$ cat src/rtl/spi_regmap_master_if.sv
// Command/response port of the regmap SPI initiator.
//   master modport: command source (drives cmd_valid/cmd_wr/cmd_addr/cmd_wdata)
//   slave  modport: the initiator block (drives cmd_ready/rsp_valid/rsp_rdata/busy)
interface spi_regmap_master_if;
    localparam int unsigned ADDR_W = 20;
    localparam int unsigned DATA_W = 16;

    logic              cmd_valid;
    logic              cmd_ready;
    logic              cmd_wr;
    logic [ADDR_W-1:0] cmd_addr;
    logic [DATA_W-1:0] cmd_wdata;
    logic              rsp_valid;
    logic [DATA_W-1:0] rsp_rdata;
    logic              busy;

    modport master (
        output cmd_valid, cmd_wr, cmd_addr, cmd_wdata,
        input  cmd_ready, rsp_valid, rsp_rdata, busy
    );

    modport slave (
        input  cmd_valid, cmd_wr, cmd_addr, cmd_wdata,
        output cmd_ready, rsp_valid, rsp_rdata, busy
    );
endinterface

$ cat src/rtl/spi_regmap_master.sv
// SPI initiator for the regmap SPI-to-APB slave.
// Accepts one register read/write per command, sends it as a 48-bit mode-0
// frame (LSB first: addr[19:0], ctrl[31:20], data[47:32]) and returns the
// 16-bit read data captured from MISO during the data phase.
// Ports:
//   clk, rst_n          clock, async active-low reset
//   cmd (slave modport) cmd_valid/cmd_ready/cmd_wr/cmd_addr/cmd_wdata in,
//                       rsp_valid/rsp_rdata/busy out
//   spi_sclk/spi_cs_n/spi_mosi out, spi_miso in
// Wait parameters of 0 behave as 1 cycle.
module spi_regmap_master #(
    parameter int unsigned CLK_DIV   = 4,
    parameter int unsigned CS_SETUP  = 2,
    parameter int unsigned CS_HOLD   = 2,
    parameter int unsigned CS_IDLE   = 4,
    parameter logic [11:0] CTRL_BASE = 12'h170
) (
    input  logic                clk,
    input  logic                rst_n,
    spi_regmap_master_if.slave  cmd,
    output logic                spi_sclk,
    output logic                spi_cs_n,
    output logic                spi_mosi,
    input  logic                spi_miso
);

    localparam int unsigned FRAME_W  = 48;
    localparam int unsigned DATA_W   = 16;
    localparam int unsigned BIT_W    = 6;
    localparam int unsigned RD_START = 32;
    localparam int unsigned DIV_W    = $clog2(CLK_DIV + 1);
    localparam int unsigned SH_MAX   = (CS_SETUP > CS_HOLD) ? CS_SETUP : CS_HOLD;
    localparam int unsigned WAIT_MAX = (SH_MAX > CS_IDLE) ? SH_MAX : CS_IDLE;
    localparam int unsigned WAIT_CW  = $clog2(WAIT_MAX + 1);
    localparam int unsigned WAIT_W   = (WAIT_CW > 0) ? WAIT_CW : 1;

    typedef enum logic [2:0] {
        S_IDLE  = 3'd0,
        S_SETUP = 3'd1,
        S_SHIFT = 3'd2,
        S_HOLD  = 3'd3,
        S_GAP   = 3'd4
    } state_e;

    state_e               state_q,     state_d;
    logic [FRAME_W-1:0]   frame_q,     frame_d;
    logic                 wr_q,        wr_d;
    logic [DATA_W-1:0]    rdata_sh_q,  rdata_sh_d;
    logic [BIT_W-1:0]     bit_cnt_q,   bit_cnt_d;
    logic [DIV_W-1:0]     div_cnt_q,   div_cnt_d;
    logic [WAIT_W-1:0]    wait_cnt_q,  wait_cnt_d;
    logic                 sclk_q,      sclk_d;
    logic                 cs_n_q,      cs_n_d;
    logic                 mosi_q,      mosi_d;
    logic                 rsp_valid_q, rsp_valid_d;
    logic [DATA_W-1:0]    rsp_rdata_q, rsp_rdata_d;
    logic                 busy_q,      busy_d;
    logic                 cmd_ready_q, cmd_ready_d;

    logic                 div_last_c;
    logic [11:0]          ctrl_c;

    // Current wait count reaches its parameter on this cycle.
    function automatic logic wait_done(input logic [WAIT_W-1:0] cnt, input int unsigned lim);
        return (32'(cnt) + 32'd1) >= lim;
    endfunction

    assign div_last_c = (div_cnt_q == DIV_W'(CLK_DIV - 1));
    assign ctrl_c     = {CTRL_BASE[11:3], cmd.cmd_wr, CTRL_BASE[1:0]};

    // Next-state and output decode.
    always_comb begin
        state_d     = state_q;
        frame_d     = frame_q;
        wr_d        = wr_q;
        rdata_sh_d  = rdata_sh_q;
        bit_cnt_d   = bit_cnt_q;
        div_cnt_d   = div_cnt_q;
        wait_cnt_d  = wait_cnt_q;
        sclk_d      = sclk_q;
        cs_n_d      = cs_n_q;
        mosi_d      = mosi_q;
        rsp_valid_d = 1'b0;
        rsp_rdata_d = rsp_rdata_q;
        busy_d      = busy_q;

        case (state_q)
            S_IDLE: begin
                if (cmd.cmd_valid && cmd_ready_q) begin
                    frame_d    = {(cmd.cmd_wr ? cmd.cmd_wdata : 16'h0000), ctrl_c, cmd.cmd_addr};
                    wr_d       = cmd.cmd_wr;
                    rdata_sh_d = '0;
                    bit_cnt_d  = '0;
                    div_cnt_d  = '0;
                    wait_cnt_d = '0;
                    sclk_d     = 1'b0;
                    cs_n_d     = 1'b0;
                    mosi_d     = cmd.cmd_addr[0];
                    busy_d     = 1'b1;
                    state_d    = S_SETUP;
                end
            end
            S_SETUP: begin
                if (wait_done(wait_cnt_q, CS_SETUP)) begin
                    div_cnt_d = '0;
                    state_d   = S_SHIFT;
                end else begin
                    wait_cnt_d = wait_cnt_q + WAIT_W'(1);
                end
            end
            S_SHIFT: begin
                if (div_last_c) begin
                    div_cnt_d = '0;
                    if (!sclk_q) begin
                        // Rising phase: sample MISO only in the read data phase.
                        sclk_d = 1'b1;
                        if (!wr_q && (bit_cnt_q >= BIT_W'(RD_START))) begin
                            rdata_sh_d = {spi_miso, rdata_sh_q[DATA_W-1:1]};
                        end
                    end else begin
                        // Falling phase: advance to the next bit or finish the frame.
                        sclk_d = 1'b0;
                        if (bit_cnt_q == BIT_W'(FRAME_W - 1)) begin
                            wait_cnt_d = '0;
                            state_d    = S_HOLD;
                        end else begin
                            bit_cnt_d = bit_cnt_q + BIT_W'(1);
                            mosi_d    = frame_q[1];
                            frame_d   = frame_q >> 1;
                        end
                    end
                end else begin
                    div_cnt_d = div_cnt_q + DIV_W'(1);
                end
            end
            S_HOLD: begin
                if (wait_done(wait_cnt_q, CS_HOLD)) begin
                    cs_n_d      = 1'b1;
                    mosi_d      = 1'b0;
                    rsp_valid_d = 1'b1;
                    rsp_rdata_d = wr_q ? 16'h0000 : rdata_sh_q;
                    wait_cnt_d  = '0;
                    state_d     = S_GAP;
                end else begin
                    wait_cnt_d = wait_cnt_q + WAIT_W'(1);
                end
            end
            S_GAP: begin
                if (wait_done(wait_cnt_q, CS_IDLE)) begin
                    busy_d  = 1'b0;
                    state_d = S_IDLE;
                end else begin
                    wait_cnt_d = wait_cnt_q + WAIT_W'(1);
                end
            end
            default: begin
                state_d = S_IDLE;
            end
        endcase

        cmd_ready_d = (state_d == S_IDLE);
    end

    // State and output registers.
    always_ff @(posedge clk or negedge rst_n) begin
        if (!rst_n) begin
            state_q     <= S_IDLE;
            frame_q     <= '0;
            wr_q        <= 1'b0;
            rdata_sh_q  <= '0;
            bit_cnt_q   <= '0;
            div_cnt_q   <= '0;
            wait_cnt_q  <= '0;
            sclk_q      <= 1'b0;
            cs_n_q      <= 1'b1;
            mosi_q      <= 1'b0;
            rsp_valid_q <= 1'b0;
            rsp_rdata_q <= '0;
            busy_q      <= 1'b0;
            cmd_ready_q <= 1'b0;
        end else begin
            state_q     <= state_d;
            frame_q     <= frame_d;
            wr_q        <= wr_d;
            rdata_sh_q  <= rdata_sh_d;
            bit_cnt_q   <= bit_cnt_d;
            div_cnt_q   <= div_cnt_d;
            wait_cnt_q  <= wait_cnt_d;
            sclk_q      <= sclk_d;
            cs_n_q      <= cs_n_d;
            mosi_q      <= mosi_d;
            rsp_valid_q <= rsp_valid_d;
            rsp_rdata_q <= rsp_rdata_d;
            busy_q      <= busy_d;
            cmd_ready_q <= cmd_ready_d;
        end
    end

    assign cmd.cmd_ready = cmd_ready_q;
    assign cmd.rsp_valid = rsp_valid_q;
    assign cmd.rsp_rdata = rsp_rdata_q;
    assign cmd.busy      = busy_q;
    assign spi_sclk      = sclk_q;
    assign spi_cs_n      = cs_n_q;
    assign spi_mosi      = mosi_q;

endmodule

$ cat src/flat_wrapper.sv
// flat-port wrapper written by rule: the top's interface ports become plain ports
module spi_regmap_master_flat 
#(
    parameter int unsigned CLK_DIV   = 4,
    parameter int unsigned CS_SETUP  = 2,
    parameter int unsigned CS_HOLD   = 2,
    parameter int unsigned CS_IDLE   = 4,
    parameter logic [11:0] CTRL_BASE = 12'h170
)
  (clk, rst_n, spi_sclk, spi_cs_n, spi_mosi, spi_miso, cmd_cmd_valid, cmd_cmd_wr, cmd_cmd_addr, cmd_cmd_wdata, cmd_cmd_ready, cmd_rsp_valid, cmd_rsp_rdata, cmd_busy);
  spi_regmap_master_if cmd_i ();
  input  logic clk;
  input  logic rst_n;
  output logic spi_sclk;
  output logic spi_cs_n;
  output logic spi_mosi;
  input  logic spi_miso;
  input wire logic [$bits(cmd_i.cmd_valid)-1:0] cmd_cmd_valid;
  input wire logic [$bits(cmd_i.cmd_wr)-1:0] cmd_cmd_wr;
  input wire logic [$bits(cmd_i.cmd_addr)-1:0] cmd_cmd_addr;
  input wire logic [$bits(cmd_i.cmd_wdata)-1:0] cmd_cmd_wdata;
  output wire logic [$bits(cmd_i.cmd_ready)-1:0] cmd_cmd_ready;
  output wire logic [$bits(cmd_i.rsp_valid)-1:0] cmd_rsp_valid;
  output wire logic [$bits(cmd_i.rsp_rdata)-1:0] cmd_rsp_rdata;
  output wire logic [$bits(cmd_i.busy)-1:0] cmd_busy;
  assign cmd_i.cmd_valid = cmd_cmd_valid;
  assign cmd_i.cmd_wr = cmd_cmd_wr;
  assign cmd_i.cmd_addr = cmd_cmd_addr;
  assign cmd_i.cmd_wdata = cmd_cmd_wdata;
  assign cmd_cmd_ready = cmd_i.cmd_ready;
  assign cmd_rsp_valid = cmd_i.rsp_valid;
  assign cmd_rsp_rdata = cmd_i.rsp_rdata;
  assign cmd_busy = cmd_i.busy;
  spi_regmap_master #(.CLK_DIV(CLK_DIV), .CS_SETUP(CS_SETUP), .CS_HOLD(CS_HOLD), .CS_IDLE(CS_IDLE), .CTRL_BASE(CTRL_BASE)) u_core (.clk(clk), .rst_n(rst_n), .cmd(cmd_i), .spi_sclk(spi_sclk), .spi_cs_n(spi_cs_n), .spi_mosi(spi_mosi), .spi_miso(spi_miso));
endmodule
$ cat config.mk
export PLATFORM = ihp-sg13g2
export DESIGN_NAME = spi_regmap_master_flat
export DESIGN_NICKNAME = d
export VERILOG_FILES = /design/src/rtl/spi_regmap_master_if.sv /design/src/rtl/spi_regmap_master.sv /design/src/flat_wrapper.sv
export SDC_FILE = /design/constraint.sdc
export NUM_CORES = 1
export LEC_CHECK = 0
export BUFFER_PORTS_ARGS = -buffer_cell sg13g2_buf_2
export CAP_MARGIN = 20
export CORE_ASPECT_RATIO = 1.25
export CORE_MARGIN = 30
export CORE_UTILIZATION = 30
export DETAILED_ROUTE_END_ITERATION = 8
export GPL_TIMING_DRIVEN = 1
export PLACE_DENSITY_LB_ADDON = 0.05
export SLEW_MARGIN = 25
export SYNTH_ARGS = -nofsm -noshare
export SYNTH_HDL_FRONTEND = slang
export SYNTH_SLANG_ARGS = --single-unit
$ cat constraint.sdc
create_clock -name clk -period 1.4 [get_ports clk]
set_input_delay 0.28 -clock clk [delete_from_list [all_inputs] [get_ports clk]]
set_output_delay 0.28 -clock clk [all_outputs]
set_load 0.03 [all_outputs]
==> results of run 1 <==
-- sequential cells by signal (all words and copies together) (netlist names) --
signal                flops
u_core.bit_cnt_q          6
u_core.cmd.busy           1
u_core.cmd.cmd_ready      1
u_core.cmd.rsp_rdata     16
u_core.cmd.rsp_valid      1
u_core.div_cnt_q          3
u_core.frame_q           47
u_core.rdata_sh_q        16
u_core.spi_cs_n           1
u_core.spi_mosi           1
u_core.spi_sclk           1
u_core.state_q            3
u_core.wait_cnt_q         3
u_core.wr_q               1
-- worst reg2reg max path, stage delays in order, from the launching register on --
cell and delay [ns]:
dfrbpq_1 0.20, and3_2 0.17, nand4_1 0.17, a21oi_2 0.13, buf_2 0.14, buf_1 0.18, mux2_1 0.20
-- cell usage after synthesis, types with 2 or more instances --
library cell / number
nand2_1: 34
nor3_1: 18
buf_2: 11
mux2_1: 42
and3_1: 2
or2_1: 4
a21o_1: 32
nor2b_1: 2
buf_8: 4
nand3_1: 43
a221oi_1: 2
inv_1: 35
dfrbpq_1: 101
buf_1: 12
and2_1: 6
nand4_1: 5
buf_4: 8
nor2b_2: 3
o21ai_1: 41
nor2_1: 12
nand2b_1: 5
a21oi_1: 31
-- power groups by stage --
| stage | combinational (W) | clock (W) | sequential, W |
|---|---|---|---|
| after floorplan | 0.00000502 | 0 | 0.00380 |
| after global placement | 0.0000989 | 0 | 0.00380 |
| after detailed placement | 0.000100 | 0 | 0.00380 |
| after CTS | 0.000101 | 0.00267 | 0.00376 |
| after global routing | 0.000109 | 0.00279 | 0.00376 |
| final | 0.0000971 | 0.00262 | 0.00376 |
-- cell families (layout without fill, tap and decap cells) --
family          count (synthesis)  count (layout)  synth area share (%)
flops                         101             101                  56.9
compound gates                108             108                  12.8
buf+inv                        70             210                  6.76
xor+xnor                        1               1                 0.167
simple gates                  143             143                  14.7
mux                            42              42                  8.76
-- metrics by stage --
stage | power, W | area [µm²]
2_1_floorplan | 0.00380 | 8700
3_3_place_gp | 0.00389 | 9540
3_5_place_dp | 0.00390 | 9550
4_1_cts | 0.00654 | 10400
5_1_grt | 0.00666 | 10500
6_report | 0.00647 | 10500
-- per-layer routing --
layer / part of all wire (%) / GRT usage, % / up-vias / wire [µm]
Metal5: 0.14 / 0 / - / 23
Metal4: 0.43 / 0 / 2 / 72
Metal3: 47 / 7.46 / 12 / 7850
Metal2: 52 / 10.3 / 1570 / 8630
Metal1: - / - / 1958 / -
-- what timing repair did --
action / CTS / global route
endpoints found under the setup margin: 0 / 22
hold buffers: 0 / 0
gates resized for setup: 0 / 6
setup buffers: 0 / 8
endpoints found under the hold margin: 0 / 0
-- path summary, 6_finish.rpt --
| path | to | cells after the start | startpoint | slack, ns |
|---|---|---|---|---|
| max in group asynchronous | u_core.rdata_sh_q[3]$_DFFE_PN0P_ | 4 | rst_n | 0.61 |
| worst min register to register | u_core.div_cnt_q[2]$_DFFE_PN0P_ | 2 | u_core.div_cnt_q[2]$_DFFE_PN0P_ | 0.28 |
| min in group asynchronous | u_core.frame_q[43]$_DFFE_PN0P_ | 1 | rst_n | 0.23 |
| worst min-delay path | u_core.rdata_sh_q[15]$_DFFE_PN0P_ | 3 | spi_miso | 0.16 |
| worst max-delay path | u_core.frame_q[9]$_DFFE_PN0P_ | 6 | u_core.bit_cnt_q[1]$_DFFE_PN0P_ | 0.1 |
| worst max register to register | u_core.frame_q[9]$_DFFE_PN0P_ | 6 | u_core.bit_cnt_q[1]$_DFFE_PN0P_ | 0.1 |
-- cell usage in the layout (no fill, tap or decap), drive strengths merged, types with 19 or more instances in the layout --
master,instances
nand3,43
a21oi,32
a21o,32
nor3,19
nand2,35
inv,46
o21ai,41
mux2,42
dfrbpq,101
buf,164
-- final cells by class --
cell class	count	area [µm²]
Sequential cell	101	4950
Multi-Input combinational cell	294	3170
Fill cell	1849	18200
Clock buffer	17	749
Clock inverter	11	59.9
Timing Repair Buffer	147	1330
Inverter	35	191
==> flow_summary.json, run 1 <==
{
  "outcome": "complete, but fails checks",
  "failed_checks": "max-fanout violations",
  "tightest_slew_ns": 0.261,
  "die_y_um": 250,
  "dp_slack_ns": 0.0376,
  "yosys-top-cells-area": "dfrbpq_1 57%, mux2_1 8.8%, a21o_1 4.7%",
  "comb_power_share_pct": 1.5,
  "peakVddDrop_uv": 8880,
  "finClkSkew_ns": 0.0113,
  "fmax_mhz": 768,
  "ys_types": 34,
  "gp_congestion": 0.511,
  "p_per_area_nw_per_um2": 619,
  "crit_path_end_kind": "flip-flop",
  "drt_first_pass_iters": 5,
  "root_buffer": "buf_8",
  "cp_cell_sequence": "and3_2 -> nand4_1 -> a21oi_2 -> buf_2 -> buf_1 -> mux2_1",
  "critical-path-top-delay-family": "simple AND/OR/NAND/NOR gates",
  "timing.slew.headroom_pct": 89.6,
  "core_area_um2": 28700,
  "yosysTopAreaCellShare_pct": 56.9,
  "path_clk_slew_ns": 0.03,
  "drive_above_1_share_pct": 20.0,
  "final_nets": 637,
  "num_vias": 3542,
  "fin_tns_setup_ns": 0,
  "antenna_found_initial": 0,
  "final_util_pct": 36.5,
  "slew_violations": 0,
  "clkPwrFrac_pct": 40.4,
  "via_per_inst": 5.85,
  "cts_sinks": 101,
  "dieArea_um2": 53200,
  "syn-cell-area_um2": 8700,
  "yosysTopAreaCell": "dfrbpq_1",
  "fin_hold_ws_ns": 0.162,
  "postSynthCellCount": 465,
  "power.switching_w": 0.000937,
  "power_frac_seq_pct": 58.1,
  "rsz0062_at_grt": "no",
  "start_util_pct": 30.4,
  "critPathRequiredTime_ns": 1.59,
  "p_leak_nw": 1200,
  "dp.cells": 569,
  "ys_seq_area_share_pct": 56.9,
  "grt_first_pass_wirelength_mm": 26.0,
  "stdcell_count": 605,
  "worstSetupPathType": "reg -> reg",
  "cpMaxStageDelayCell": "dfrbpq_1",
  "start_kind": "flip-flop",
  "antenna_cells": 0,
  "cp_num_buf_inv": 2,
  "grt_max_degree": 17,
  "cts_max_level": 4,
  "crit_arrival_ns": 1.49,
  "syn2layout_area_growth_pct": 20.1,
  "cts_tree": "done",
  "grtUsageTotal_pct": 4.37,
  "ys_seq_elements": 101,
  "wl_per_cell_um": 27.4,
  "netSwitchingFraction_pct": 14.5,
  "ant_nets": 0,
  "yosys_warnings": 1,
  "grt_pass1_vias": 3990,
  "die_x_um": 212,
  "avgSynthCellArea_um2": 18.7,
  "crit_fanout": 6,
  "grt_overflow": 0,
  "maxCapViolations": 0,
  "wirelength_mm": 16.6,
  "dp_hpwl_mm": 12.9,
  "synth_fp_nets": 506,
  "intPower_w": 0.00554,
  "fin_crit_sh_pct": 93.0,
  "io_pins": 63,
  "numCtsBuffers": 17,
  "synth_flop_cell": "dfrbpq_1",
  "setup_ws_ns": 0.0974,
  "hp-class": "in -> reg",
  "io_buffers": 62,
  "cts.path.max_buffers": 2,
  "std_cell_rows": 50,
  "finalHoldViolations": 0,
  "n_tap_cell": 0,
  "final-setup-viol-count": 0,
  "drv_fanout": 1,
  "slowest_delay_ns": 0.20,
  "drt_iter0_drc": 150,
  "clk_latency_ns": 0.30,
  "fin_crit_ns": 1.30,
  "drc": 0
}
No activity file was read; power rests on OpenSTA's default activity.
==> inputs of run 2 (changes only) <==
- GPL_ROUTABILITY_DRIVEN: default -> 0
- PLACE_DENSITY: default -> 0.52
- PLACE_DENSITY_LB_ADDON: 0.05 -> default
==> run 2 against run 1 <==
Against the previous run: register-to-register slack worse by 0.02 ns; clock-buffer cell count unchanged; critical endpoint is now u_core.frame_q[39]$_DFFE_PN0P_; the flow still finishes with violations (max-fanout violations); core utilization is 0.25 points lower; largest power group unchanged.
==> flow_summary.json, run 2 (synthesis gave the netlist of run 1 again) <==
{
  "finClkSkew_ns": 0.00578,
  "post-route-cell-area_um2": 10400,
  "syn2layout_area_growth_pct": 19.3,
  "cts_max_level": 4,
  "reg2reg_from": "u_core.bit_cnt_q[0]$_DFFE_PN0P_",
  "io_pins": 63,
  "slew_violations": 0,
  "drt_first_pass_iters": 4,
  "power_frac_seq_pct": 58.1,
  "start_kind": "flip-flop",
  "n_tap_cell": 0,
  "start_util_pct": 30.4,
  "fin_hold_ws_ns": 0.155,
  "grtUsageTotal_pct": 4.26,
  "finalHoldViolations": 0,
  "antenna_cells": 0,
  "drt_iter0_drc": 175,
  "most-common-layout-cells": "101 x dfrbpq_1, 74 x buf_2, 58 x buf_1, 46 x inv_1, 43 x nand3_1",
  "core_area_um2": 28700,
  "dieArea_um2": 53200,
  "postCtsHoldBufs": 0,
  "largest_register": "u_core.frame_q",
  "intPower_w": 0.00554,
  "min_from": "spi_miso",
  "final_util_pct": 36.2,
  "maxCapViolations": 0,
  "comb_power_share_pct": 1.6,
  "die_y_um": 250,
  "failed_checks": "max-fanout violations",
  "cts_tree": "done",
  "p_per_area_nw_per_um2": 623,
  "die_x_um": 212,
  "ant_nets": 0,
  "root_buffer": "buf_8",
  "crit_path_end_kind": "flip-flop",
  "final_common_cell": "dfrbpq_1",
  "worstSetupPathType": "reg -> reg",
  "final-setup-viol-count": 0,
  "cp-startpoint": "u_core.bit_cnt_q[0]$_DFFE_PN0P_",
  "std_cell_rows": 50,
  "fmax_mhz": 757,
  "netSwitchingFraction_pct": 14.4,
  "io_buffers": 62,
  "grt_first_pass_wirelength_mm": 25.7,
  "tightest_slew_ns": 0.248,
  "crit_arrival_ns": 1.51,
  "grt_max_degree": 17,
  "wl_per_cell_um": 26.9,
  "wirelength_mm": 16.1,
  "critPathRequiredTime_ns": 1.59,
  "drc": 0,
  "fin_crit_ns": 1.32,
  "final_nets": 631,
  "total_power_w": 0.00647,
  "drv_fanout": 1,
  "via_per_inst": 6.03,
  "power.switching_w": 0.000933,
  "rsz0062_at_grt": "yes",
  "p_leak_nw": 1210,
  "cts.path.max_buffers": 2,
  "antenna_found_initial": 0,
  "path_clk_slew_ns": 0.03,
  "grt_overflow": 0,
  "grt_pass1_vias": 3922,
  "drive_above_1_share_pct": 18.0,
  "num_vias": 3614,
  "crit_fanout": 6,
  "placed_area_um2": 9540,
  "peakVddDrop_uv": 4890,
  "fin_tns_setup_ns": 0,
  "timing.slew.headroom_pct": 90.1,
  "largest_reg_flops": 47,
  "clk_latency_ns": 0.30,
  "dp_hpwl_mm": 12.4,
  "numCtsBuffers": 17,
  "clkPwrFrac_pct": 40.3,
  "hp-class": "in -> reg",
  "cts_sinks": 101,
  "fin_crit_sh_pct": 94.4,
  "outcome": "complete, but fails checks"
}
## run 2: cell types whose count changed in the layout (fill, tap and decap cells not counted)
cell      delta
nand2b_1     +1
buf_1        +5
dfrbpq_1     +1
nand2b_2     -1
dfrbpq_2     -1
buf_2       -11
## run 2: path summary, 6_finish.rpt
check | endpoint | slack [ns] | cells after the start
setup / recovery | u_core.frame_q[39]$_DFFE_PN0P_ | 0.08 | 8
hold / removal | u_core.rdata_sh_q[15]$_DFFE_PN0P_ | 0.16 | 3
hold reg to reg | u_core.div_cnt_q[2]$_DFFE_PN0P_ | 0.28 | 2
min in group asynchronous | u_core.spi_sclk$_DFFE_PN0P_ | 0.33 | 2
setup reg to reg | u_core.frame_q[39]$_DFFE_PN0P_ | 0.08 | 8
max in group asynchronous | u_core.frame_q[10]$_DFFE_PN0P_ | 0.34 | 5
## run 2: final cells by class
cell class	instances	area, µm²
clock inverters	11	59.9
inverters	35	191
repair buffers	141	1270
fillers	1826	18300
flip-flops and latches	101	4950
multi-input cells	294	3170
clock buffers	17	749
## run 2: worst max-delay path, stage by stage (launching register included)
cell and delay [ns]:
dfrbpq_1 0.23, and3_2 0.18, nand4_1 0.16, a21oi_2 0.14, buf_2 0.12, buf_4 0.11, buf_1 0.11, a21oi_1 0.06
a21o_1 0.11
## run 2: power by group through the flow
stage                     clock, W  combinational, W  sequential, W
after floorplan                  0        0.00000502        0.00380
after global placement           0         0.0000998        0.00380
after detailed placement         0          0.000104        0.00380
after CTS                  0.00267          0.000104        0.00376
after global routing       0.00279          0.000112        0.00376
final                      0.00261          0.000101        0.00376
## run 2: per-layer routing
metal   global-route usage, %  vias up  wire length [µm]
Metal1                      -     1944                 -
Metal2                   10.7     1648              8840
Metal3                   6.74       22              7190
Metal4                      0        0                55
Metal5                      0        -                 0
## run 2: what timing repair did
item	in CTS	in global routing
gates cloned	0	0
resized for setup	0	2
setup buffers	4	0
pin swaps	1	1
endpoints found under the setup margin	2	10
## run 2: through the flow
stage,setup WS [ns],std cells
6_report,0.0785,599
5_1_grt,-0.00232,599
3_5_place_dp,-0.00911,567
4_1_cts,0.0551,599
3_3_place_gp,0.0625,565
2_1_floorplan,0.212,465
==> inputs of run 3 (changes only) <==
- CELL_PAD_IN_SITES_DETAIL_PLACEMENT: default -> 1
- CELL_PAD_IN_SITES_GLOBAL_PLACEMENT: default -> 1
- PLACE_DENSITY: 0.52 -> 0.61
==> run 3 against run 2 <==
Against the previous run: the flow still finishes with violations (max-fanout violations); combinational power fell by 4%; flip-flop and latch count did not move; non-clock buffer count fell by 1; fmax fell by 0.29%; power barely moved; sequential share of layout area rose by 0.13 points; worst hold slack improved by 0.014 ns; sequential power barely moved; clock-buffer cell count did not move; first-iteration DRC count fell by 14%; register-to-register slack barely moved; largest power group unchanged.
==> flow_summary.json, run 3 (synthesis gave the netlist of run 1 again) <==
{
  "numCtsBuffers": 17,
  "whs_path_depth": 3,
  "wirelength_mm": 17.0,
  "crit_fanout": 8,
  "drv_fanout": 1,
  "outcome": "complete, but fails checks",
  "grt_overflow": 0,
  "antenna_cells": 0,
  "cp_cell_sequence": "and3_2 -> nand4_1 -> a21oi_2 -> buf_4 -> buf_1 -> mux2_1",
  "die_y_um": 250,
  "most-common-layout-cells": "101 x dfrbpq_1, 71 x buf_2, 61 x buf_1, 46 x inv_1, 43 x nand3_1",
  "start_kind": "flip-flop",
  "clk_latency_ns": 0.30,
  "failed_checks": "max-fanout violations",
  "core_area_um2": 28700,
  "grt_first_pass_wirelength_mm": 26.9,
  "cp_num_buf_inv": 2,
  "postCtsHoldBufs": 0,
  "dr_wl_metal4_um": 125,
  "reg2reg_slack_ns": 0.07,
  "p_leak_nw": 1160,
  "fin_tns_setup_ns": 0,
  "std_cell_rows": 50,
  "worst_r2r_endpoint": "u_core.frame_q[7]$_DFFE_PN0P_",
  "p_per_area_nw_per_um2": 625,
  "finalHoldViolations": 0,
  "hp-class": "in -> reg",
  "whs_endpoint": "u_core.rdata_sh_q[15]$_DFFE_PN0P_",
  "worstSetupPathType": "reg -> reg",
  "cts.path.max_buffers": 2,
  "tightest_slew_ns": 0.276,
  "io_pins": 63,
  "maxCapViolations": 0,
  "reg2regPathDepth": 6,
  "drt_iter0_drc": 151,
  "grt_max_degree": 17,
  "final-setup-viol-count": 0,
  "via_per_inst": 6.13,
  "peakVddDrop_uv": 26000,
  "grtUsageTotal_pct": 4.42,
  "dieArea_um2": 53200,
  "crit_path_end_kind": "flip-flop",
  "wl_metal3_mm": 7.22,
  "slew_violations": 0,
  "wl_per_cell_um": 28.4,
  "cts_max_level": 4,
  "finClkSkew_ns": 0.00515,
  "path_clk_slew_ns": 0.03,
  "slowest_delay_ns": 0.23,
  "root_buffer": "buf_8",
  "final_nets": 630,
  "cts_resized": 0,
  "ant_nets": 0,
  "io_buffers": 62,
  "grt_pass1_vias": 4005,
  "drive_above_1_share_pct": 17.4,
  "fin_crit_ns": 1.33,
  "critical-path-top-delay-family": "simple AND/OR/NAND/NOR gates",
  "dp_hpwl_mm": 13.1,
  "critPathRequiredTime_ns": 1.58,
  "drt_first_pass_iters": 4,
  "cts_sinks": 101,
  "cp-startpoint": "u_core.bit_cnt_q[0]$_DFFE_PN0P_",
  "drc": 0,
  "syn2layout_area_growth_pct": 19.0,
  "fin_crit_sh_pct": 94.7,
  "num_vias": 3663,
  "fmax_mhz": 754,
  "final_util_pct": 36.1,
  "crit_arrival_ns": 1.50,
  "antenna_found_initial": 0,
  "reg2reg_from": "u_core.bit_cnt_q[0]$_DFFE_PN0P_",
  "largest_reg_flops": 47,
  "cpMaxStageDelayCell": "dfrbpq_1",
  "timing.slew.headroom_pct": 89.0,
  "wl_metal2_mm": 9.62,
  "final_common_cell": "dfrbpq_1",
  "min_from": "spi_miso",
  "rsz0062_at_grt": "no",
  "n_tap_cell": 0,
  "start_util_pct": 30.4,
  "largest_register": "u_core.frame_q",
  "cts_setup_buffers": 0,
  "cts_tree": "done",
  "die_x_um": 212
}
[run 3: cell count changes in the layout (fill, tap and decap cells not counted)]
cell,delta
buf_8,-1
buf_2,-3
buf_1,+3
[run 3: through the flow]
stage | area [µm²] | hold slack [ns] | power (W) | worst slack [ns] | std cells
2_1_floorplan | 8700 | 0.255 | 0.00380 | 0.212 | 465
3_3_place_gp | 9540 | 0.265 | 0.00389 | 0.116 | 570
3_5_place_dp | 9540 | 0.276 | 0.00390 | 0.0477 | 570
4_1_cts | 10400 | 0.150 | 0.00653 | 0.0380 | 598
5_1_grt | 10400 | 0.126 | 0.00665 | 0.00190 | 598
6_report | 10400 | 0.169 | 0.00647 | 0.0746 | 598
[run 3: metal layers]
metal   vias up  part of all wire (%)  track usage, %
Metal2     1692                    57            11.4
Metal1     1949                     -               -
Metal5        -                     0               0
Metal3       22                    43            6.80
Metal4        0                  0.74               0
[run 3: worst max-delay path by stage]
stage / end / depth (start not counted)
2_1_floorplan: u_core.frame_q[1]$_DFFE_PN0P_ / 7
3_3_place_gp: u_core.wait_cnt_q[0]$_DFFE_PN0P_ / 6
3_5_place_dp: u_core.wait_cnt_q[0]$_DFFE_PN0P_ / 6
4_1_cts: u_core.wait_cnt_q[0]$_DFFE_PN0P_ / 6
5_1_grt: u_core.frame_q[36]$_DFFE_PN0P_ / 7
6_report: u_core.frame_q[7]$_DFFE_PN0P_ / 6
[run 3: power breakdown]
group | switching (W) | internal [W] | total [W]
Combinational | 0.0000570 | 0.0000401 | 0.0000971
Sequential | 0.000000483 | 0.00376 | 0.00376
Clock | 0.000872 | 0.00173 | 0.00261
[run 3: worst register-to-register path: cells and delay by family, from the launching register on]
kind                   cells  stage delay (ns)
AO/OA/AOI/OAI              1             0.11
buffers and inverters      2             0.31
flip-flops                 1             0.23
multiplexers               1             0.21
AND/OR/NAND/NOR            2             0.34
[run 3: final cells by class]
class,count,area (µm²)
fill,1984,18300
sequential,101,4950
multi-input combinational,294,3170
timing repair buffer,140,1240
clock buffer,17,749
inverter,35,191
clock inverter,11,59.9
